`src/rtl/mem_access_if.sv`:
```
// mem_access_if: request/acknowledge bus between the load/store unit and data memory.
interface mem_access_if;
   logic        mem_req_o;
   logic        mem_we_o;
   logic [31:0] mem_addr_o;
   logic [3:0]  mem_sel_o;
   logic [31:0] mem_data_o;
   logic        mem_ack_i;
   logic [31:0] mem_data_i;
   modport master (
      output mem_req_o, mem_we_o, mem_addr_o, mem_sel_o, mem_data_o,
      input  mem_ack_i, mem_data_i
   );
   modport slave (
      input  mem_req_o, mem_we_o, mem_addr_o, mem_sel_o, mem_data_o,
      output mem_ack_i, mem_data_i
   );
endinterface

```
`src/rtl/mem_access.sv`:
```
// mem_access: MIPS memory-stage load/store unit with req/ack bus, stall request and load formatting.
module mem_access #(
   parameter int TIMEOUT = 16
) (
   input  logic                clk,
   input  logic                rst,
   input  logic [7:0]          aluop_i,
   input  logic [31:0]         mem_addr_i,
   input  logic [31:0]         reg2_i,
   input  logic [4:0]          wd_i,
   input  logic                wreg_i,
   input  logic [31:0]         wdata_i,
   mem_access_if.master        bus,
   output logic [4:0]          wd_o,
   output logic                wreg_o,
   output logic [31:0]         wdata_o,
   output logic                stallreq_o,
   output logic                align_err_o,
   output logic                bus_err_o
);
   localparam logic [7:0] EXE_LB_OP  = 8'b1110_0000;
   localparam logic [7:0] EXE_LH_OP  = 8'b1110_0001;
   localparam logic [7:0] EXE_LW_OP  = 8'b1110_0011;
   localparam logic [7:0] EXE_LBU_OP = 8'b1110_0100;
   localparam logic [7:0] EXE_LHU_OP = 8'b1110_0101;
   localparam logic [7:0] EXE_SB_OP  = 8'b1110_1000;
   localparam logic [7:0] EXE_SH_OP  = 8'b1110_1001;
   localparam logic [7:0] EXE_SW_OP  = 8'b1110_1011;
   localparam int CW = $clog2(TIMEOUT);

   typedef enum logic [1:0] {S_IDLE, S_REQ, S_DONE} state_t;
   state_t r_state, w_next;

   logic [CW-1:0] r_cnt;
   logic [31:0]   r_rdata, r_addr, r_data;
   logic [3:0]    r_sel;
   logic          r_req, r_we, r_err;

   logic        w_ld, w_st, w_byte, w_half, w_word, w_sext, w_misal, w_go, w_ack, w_tmo;
   logic [1:0]  w_off;
   logic [3:0]  w_sel;
   logic [7:0]  w_bval;
   logic [15:0] w_hval;
   logic [31:0] w_sdata, w_ldata;

   assign w_ld    = aluop_i inside {EXE_LB_OP, EXE_LBU_OP, EXE_LH_OP, EXE_LHU_OP, EXE_LW_OP};
   assign w_st    = aluop_i inside {EXE_SB_OP, EXE_SH_OP, EXE_SW_OP};
   assign w_byte  = aluop_i inside {EXE_LB_OP, EXE_LBU_OP, EXE_SB_OP};
   assign w_half  = aluop_i inside {EXE_LH_OP, EXE_LHU_OP, EXE_SH_OP};
   assign w_word  = aluop_i inside {EXE_LW_OP, EXE_SW_OP};
   assign w_sext  = aluop_i inside {EXE_LB_OP, EXE_LH_OP};
   assign w_off   = mem_addr_i[1:0];
   assign w_misal = (w_half & w_off[0]) | (w_word & |w_off);
   assign w_go    = (w_ld | w_st) & ~w_misal;
   assign w_ack   = bus.mem_ack_i;
   assign w_tmo   = r_cnt == CW'(TIMEOUT - 1);

   // Big-endian lanes: offset 00 is the most significant byte.
   assign w_sel   = w_word ? 4'b1111 : w_half ? (w_off[1] ? 4'b0011 : 4'b1100) : 4'b1000 >> w_off;
   assign w_sdata = w_byte ? {4{reg2_i[7:0]}} : w_half ? {2{reg2_i[15:0]}} : reg2_i;
   assign w_bval  = 8'(r_rdata >> {~w_off, 3'b000});
   assign w_hval  = w_off[1] ? r_rdata[15:0] : r_rdata[31:16];
   assign w_ldata = w_byte ? {{24{w_sext & w_bval[7]}}, w_bval}
                  : w_half ? {{16{w_sext & w_hval[15]}}, w_hval} : r_rdata;

   assign bus.mem_req_o  = r_req;
   assign bus.mem_we_o   = r_we;
   assign bus.mem_addr_o = r_addr;
   assign bus.mem_sel_o  = r_sel;
   assign bus.mem_data_o = r_data;

   always_ff @(posedge clk or negedge rst) begin
      if (!rst) r_state <= S_IDLE;
      else      r_state <= w_next;
   end

   always_comb begin
      w_next      = r_state;
      wd_o        = wd_i;
      wreg_o      = 1'b0;
      wdata_o     = wdata_i;
      stallreq_o  = 1'b0;
      align_err_o = 1'b0;
      bus_err_o   = 1'b0;
      case (r_state)
         S_IDLE: begin
            wreg_o      = wreg_i & ~(w_ld | w_st);
            align_err_o = w_misal;
            stallreq_o  = w_go;
            w_next      = w_go ? S_REQ : S_IDLE;
         end
         S_REQ: begin
            stallreq_o = 1'b1;
            w_next     = (w_ack | w_tmo) ? S_DONE : S_REQ;
         end
         S_DONE: begin
            wreg_o    = wreg_i & w_ld & ~r_err;
            wdata_o   = w_ld ? w_ldata : wdata_i;
            bus_err_o = r_err;
            w_next    = S_IDLE;
         end
         default: w_next = S_IDLE;
      endcase
      if (!rst) begin
         wd_o        = '0;
         wreg_o      = 1'b0;
         wdata_o     = '0;
         stallreq_o  = 1'b0;
         align_err_o = 1'b0;
         bus_err_o   = 1'b0;
      end
   end

   always_ff @(posedge clk or negedge rst) begin
      if (!rst) begin
         r_cnt   <= '0;
         r_rdata <= '0;
         r_err   <= 1'b0;
         r_req   <= 1'b0;
         r_we    <= 1'b0;
         r_addr  <= '0;
         r_sel   <= '0;
         r_data  <= '0;
      end else if (r_state == S_IDLE && w_go) begin
         r_cnt  <= '0;
         r_err  <= 1'b0;
         r_req  <= 1'b1;
         r_we   <= w_st;
         r_addr <= {mem_addr_i[31:2], 2'b00};
         r_sel  <= w_sel;
         r_data <= w_sdata;
      end else if (r_state == S_REQ) begin
         r_cnt <= r_cnt + CW'(1);
         r_err <= ~w_ack & w_tmo;
         if (w_ack) r_rdata <= bus.mem_data_i;
         if (w_ack | w_tmo) r_req <= 1'b0;
      end
   end
endmodule

```
`src/flat_wrapper.sv`:
```
// flat-port wrapper written by rule: the top's interface ports become plain ports
module mem_access_flat 
#(
   parameter int TIMEOUT = 16
)
  (clk, rst, aluop_i, mem_addr_i, reg2_i, wd_i, wreg_i, wdata_i, wd_o, wreg_o, wdata_o, stallreq_o, align_err_o, bus_err_o, bus_mem_req_o, bus_mem_we_o, bus_mem_addr_o, bus_mem_sel_o, bus_mem_data_o, bus_mem_ack_i, bus_mem_data_i);
  mem_access_if bus_i ();
  input  logic clk;
  input  logic rst;
  input  logic [7:0] aluop_i;
  input  logic [31:0] mem_addr_i;
  input  logic [31:0] reg2_i;
  input  logic [4:0] wd_i;
  input  logic wreg_i;
  input  logic [31:0] wdata_i;
  output logic [4:0] wd_o;
  output logic wreg_o;
  output logic [31:0] wdata_o;
  output logic stallreq_o;
  output logic align_err_o;
  output logic bus_err_o;
  output wire logic [$bits(bus_i.mem_req_o)-1:0] bus_mem_req_o;
  output wire logic [$bits(bus_i.mem_we_o)-1:0] bus_mem_we_o;
  output wire logic [$bits(bus_i.mem_addr_o)-1:0] bus_mem_addr_o;
  output wire logic [$bits(bus_i.mem_sel_o)-1:0] bus_mem_sel_o;
  output wire logic [$bits(bus_i.mem_data_o)-1:0] bus_mem_data_o;
  input wire logic [$bits(bus_i.mem_ack_i)-1:0] bus_mem_ack_i;
  input wire logic [$bits(bus_i.mem_data_i)-1:0] bus_mem_data_i;
  assign bus_mem_req_o = bus_i.mem_req_o;
  assign bus_mem_we_o = bus_i.mem_we_o;
  assign bus_mem_addr_o = bus_i.mem_addr_o;
  assign bus_mem_sel_o = bus_i.mem_sel_o;
  assign bus_mem_data_o = bus_i.mem_data_o;
  assign bus_i.mem_ack_i = bus_mem_ack_i;
  assign bus_i.mem_data_i = bus_mem_data_i;
  mem_access #(.TIMEOUT(TIMEOUT)) u_core (.clk(clk), .rst(rst), .aluop_i(aluop_i), .mem_addr_i(mem_addr_i), .reg2_i(reg2_i), .wd_i(wd_i), .wreg_i(wreg_i), .wdata_i(wdata_i), .bus(bus_i), .wd_o(wd_o), .wreg_o(wreg_o), .wdata_o(wdata_o), .stallreq_o(stallreq_o), .align_err_o(align_err_o), .bus_err_o(bus_err_o));
endmodule
```
`config.mk`:
```
export PLATFORM = asap7
export DESIGN_NAME = mem_access_flat
export DESIGN_NICKNAME = d
export VERILOG_FILES = /design/src/rtl/mem_access_if.sv /design/src/rtl/mem_access.sv /design/src/flat_wrapper.sv
export SDC_FILE = /design/constraint.sdc
export NUM_CORES = 1
export LEC_CHECK = 0
export ABC_CLOCK_PERIOD_IN_PS = 200
export BUFFER_PORTS_ARGS = -buffer_cell BUFx2_ASAP7_75t_R
export CORE_UTILIZATION = 47
export CORNER = BC
export CTS_BUF_LIST = BUFx8_ASAP7_75t_R BUFx16f_ASAP7_75t_R
export CTS_CLUSTER_DIAMETER = 8
export DETAILED_ROUTE_END_ITERATION = 8
export GPL_ROUTABILITY_DRIVEN = 0
export PLACE_DENSITY = 0.79
export SETUP_SLACK_MARGIN = 50.0
export SLEW_MARGIN = 0
export SYNTH_ARGS = -nofsm -noshare
export SYNTH_HDL_FRONTEND = slang
export SYNTH_SLANG_ARGS = --single-unit
```
`constraint.sdc`:
```
# times in ps, capacitances in fF
create_clock -name clk -period 200 [get_ports clk]
set_input_delay 30 -clock clk [delete_from_list [all_inputs] [get_ports clk]]
set_output_delay 30 -clock clk [all_outputs]
set_load 1 [all_outputs]
```
==> impl_metrics.json <==
{
  "status": "finished with violations",
  "violations": "negative setup slack",
  "max_freq_mhz": 4030,
  "final.setup_skew_ps": 3.66,
  "final_hold_viol_count": 0,
  "synthTopCellsByArea": "DFFASRHQNx1, AO21x1, AND2x2",
  "portBuffers": 253,
  "synthesis.area_um2": 95.0,
  "design_area_um2": 138,
  "route.m4.wl_um": 419,
  "die_area_um2": 263,
  "setup_violations": 96,
  "wl_m3_um": 1300,
  "first_global_vias": 7985,
  "worst-path-buf-inv": 3,
  "leakagePower_nw": 81.6,
  "cp.depth": 6,
  "clk_path_buf_depth": 2,
  "clock-sinks": 107,
  "ys.flop_type": "DFFASRHQNx1",
  "layout-drive-gt1-share": 0.560,
  "rsz0062_at_grt": "true",
  "crit_chain": "INVx1 -> AND5x2 -> BUFx6f -> OA21x2 -> OA21x2 -> BUFx3",
  "period_minus_slack_ps": 248,
  "worst_ep_required_time_ps": 170,
  "hold_ws_ps": 1.29,
  "slew-limit-headroom": 0.528,
  "startpoint_type": "flop",
  "crit_arrival_ps": 218,
  "async_flop_share": 1.00,
  "numCtsBuffers": 9,
  "crit_type": "reg2out",
  "rr_worst_depth": 7,
  "wl_per_cell_um": 2.11,
  "drc": 0,
  "num_vias": 8679,
  "tightest_slew_ps": 151,
  "h-tree-depth": 3,
  "grt_pass1_wl_um": 4140,
  "yosys.area.top_type_share": 0.427,
  "first_pass_iters": 4,
  "layout_setup_ws_ps": -47.9,
  "min_period_over_period": 1.24,
  "p_per_area_nw_per_um2": 22500,
  "die_w_um": 16.2,
  "syn_inst": 731,
  "cts_tree": "done",
  "cp_max_fo": 12,
  "yosys.area.top_type": "DFFASRHQNx1",
  "dp_hpwl_um": 2050,
  "syn_avg_cell_area_um2": 0.130,
  "max-vdd-ir-drop_mv": 7.72,
  "r2r-end": "u_core.bus.mem_addr_o[31]",
  "floorplan.initialDensity": 0.478,
  "post_dp_cell_area_um2": 126,
  "wl_m2_um": 871,
  "nets": 1343,
  "slowest_stage": "DFFASRHQNx1",
  "routed_via_density": 6.64,
  "timing.critical_path.mode_cell": "OA21x2",
  "yosysSeqAreaShare": 0.427,
  "postRouteAntennaNets": 0,
  "critical_path.top_delay_family": "buffers and inverters",
  "clock_latency_ps": 44,
  "drtIter0Drc": 208,
  "core_um2": 199,
  "track_usage": 0.124,
  "die_y_um": 16.2,
  "num_io_pins": 256,
  "critPathCaptureType": "output port",
  "grt_start_max_net_pins": 49,
  "hp-class": "in2async",
  "std_cell_rows": 52,
  "synth_cell_types": 34,
  "r2r_slack_ps": -14,
  "slowest_delay_ps": 46,
  "drv_slew": 0,
  "n_antenna_cell": 0,
  "drv_cap": 0,
  "synth_seq_cells": 107,
  "path_clk_slew_ps": 19,
  "gr-total-overflow": 0,
  "r2r-start": "u_core.r_state[1]",
  "syn_to_final_growth_pct": 45.6,
  "cts_root_buf": "BUFx8",
  "synthesis.yosys.warnings": 1,
  "wirelength_um": 2760
}
-- state kept, by name (all words and copies together) (netlist names) --
register / cells
u_core.bus.mem_addr_o: 30
u_core.bus.mem_data_o: 32
u_core.bus.mem_req_o: 1
u_core.bus.mem_sel_o: 4
u_core.bus.mem_we_o: 1
u_core.r_cnt: 4
u_core.r_err: 1
u_core.r_rdata: 32
u_core.r_state: 2
-- kinds of logic (layout without fill, tap and decap cells) --
| family | Yosys count | count (layout) | synth area share |
|---|---|---|---|
| AO/OA/AOI/OAI | 266 | 267 | 0.280 |
| AND/OR/NAND/NOR | 211 | 212 | 0.199 |
| buffers and inverters | 145 | 508 | 0.0927 |
| flip-flops | 107 | 107 | 0.427 |
| other | 2 | 109 | 0.000921 |
-- Yosys cell counts (all sizes together), types with 4 or more instances --
library cell	count
AO21	125
AND2	112
DFFASRHQN	107
INV	94
OA21	89
BUF	51
NOR2	41
NAND2	22
OR3	13
OAI21	12
AO32	11
OA211	9
AND3	8
OAI22	8
AOI21	6
AND4	4
OR4	4
-- timing repair --
| item | in CTS | in global routing |
|---|---|---|
| endpoints found under the hold margin | 38 | 1 |
| hold buffers | 31 | 1 |
| gates resized for setup | 56 | 44 |
| setup endpoints to repair | 147 | 142 |
| cloned | 14 | 2 |
| pin swaps | 4 | 12 |
| setup buffers | 5 | 7 |
-- placed cells by master, fill, tap and decap left out, types with 12 or more instances in the layout --
| cell type | netlist | routed |
|---|---|---|
| NOR2x2 | 0 | 29 |
| OR3x1 | 12 | 12 |
| AO21x1 | 125 | 125 |
| BUFx6f | 8 | 28 |
| NAND2x1 | 21 | 21 |
| BUFx3 | 11 | 88 |
| AND2x2 | 112 | 104 |
| BUFx2 | 31 | 267 |
| OA21x2 | 89 | 89 |
| DFFASRHQNx1 | 107 | 107 |
| NOR2x1 | 41 | 12 |
| INVx1 | 92 | 88 |
| TIEHIx1 | 1 | 107 |
| OAI21x1 | 12 | 12 |
-- cell type report --
type	count	area (µm²)
Clock buffer	9	1.57
Clock inverter	7	1.65
Fill cell	997	60.3
Inverter	94	4.21
Multi-Input combinational cell	479	48.3
Sequential cell	107	40.6
Tap cell	104	3.03
Tie cell	109	4.77
Timing Repair Buffer	398	34.2
-- worst register-to-register path, delay by kind of cell, from the launching register on --
family,cells,stage delay (ps)
buffers and inverters,4,71
AO/OA/AOI/OAI,2,54
flip-flops,1,46
AND/OR/NAND/NOR,1,39
-- through the flow --
stage | setup TNS (ps) | power, mW | util | instances | setup WS, ps
5_1_grt | -2523 | 3.20 | 0.696 | 1307 | -52.5
3_5_place_dp | -831 | 2.45 | 0.634 | 1231 | -21.9
6_report | -2098 | 3.12 | 0.696 | 1307 | -47.9
2_1_floorplan | 0 | 1.97 | - | 838 | 0.245
3_3_place_gp | -744 | 2.44 | 0.634 | 1231 | -21.0
4_1_cts | -1585 | 3.04 | 0.680 | 1297 | -46.4
-- where the power goes --
group | switching (mW) | leakage [nW] | internal (mW) | total (mW)
combinational | 0.579 | 67.3 | 0.766 | 1.35
clock | 0.330 | 2.02 | 0.239 | 0.568
sequential | 0.153 | 12.3 | 1.05 | 1.20
total | 1.06 | 81.6 | 2.05 | 3.12
-- per-layer routing --
metal / global-route usage / part of all wire
M2: 0.276 / 0.32
M3: 0.239 / 0.47
M4: 0.0471 / 0.15
M5: 0.0487 / 0.058
M6: 0 / 0
M7: 0 / 0
-- worst max path at each step --
stage,startpoint,to,slack (ps)
2_1_floorplan,u_core.r_state[0],u_core.bus.mem_we_o,0.2
3_3_place_gp,aluop_i[5],wdata_o[21],-21
3_5_place_dp,aluop_i[5],wdata_o[4],-22
4_1_cts,u_core.r_rdata[15],wdata_o[16],-46
5_1_grt,u_core.r_rdata[7],wdata_o[25],-52
6_report,u_core.r_state[1],wdata_o[26],-48
Note: power is estimated with default switching activity, not from simulation.
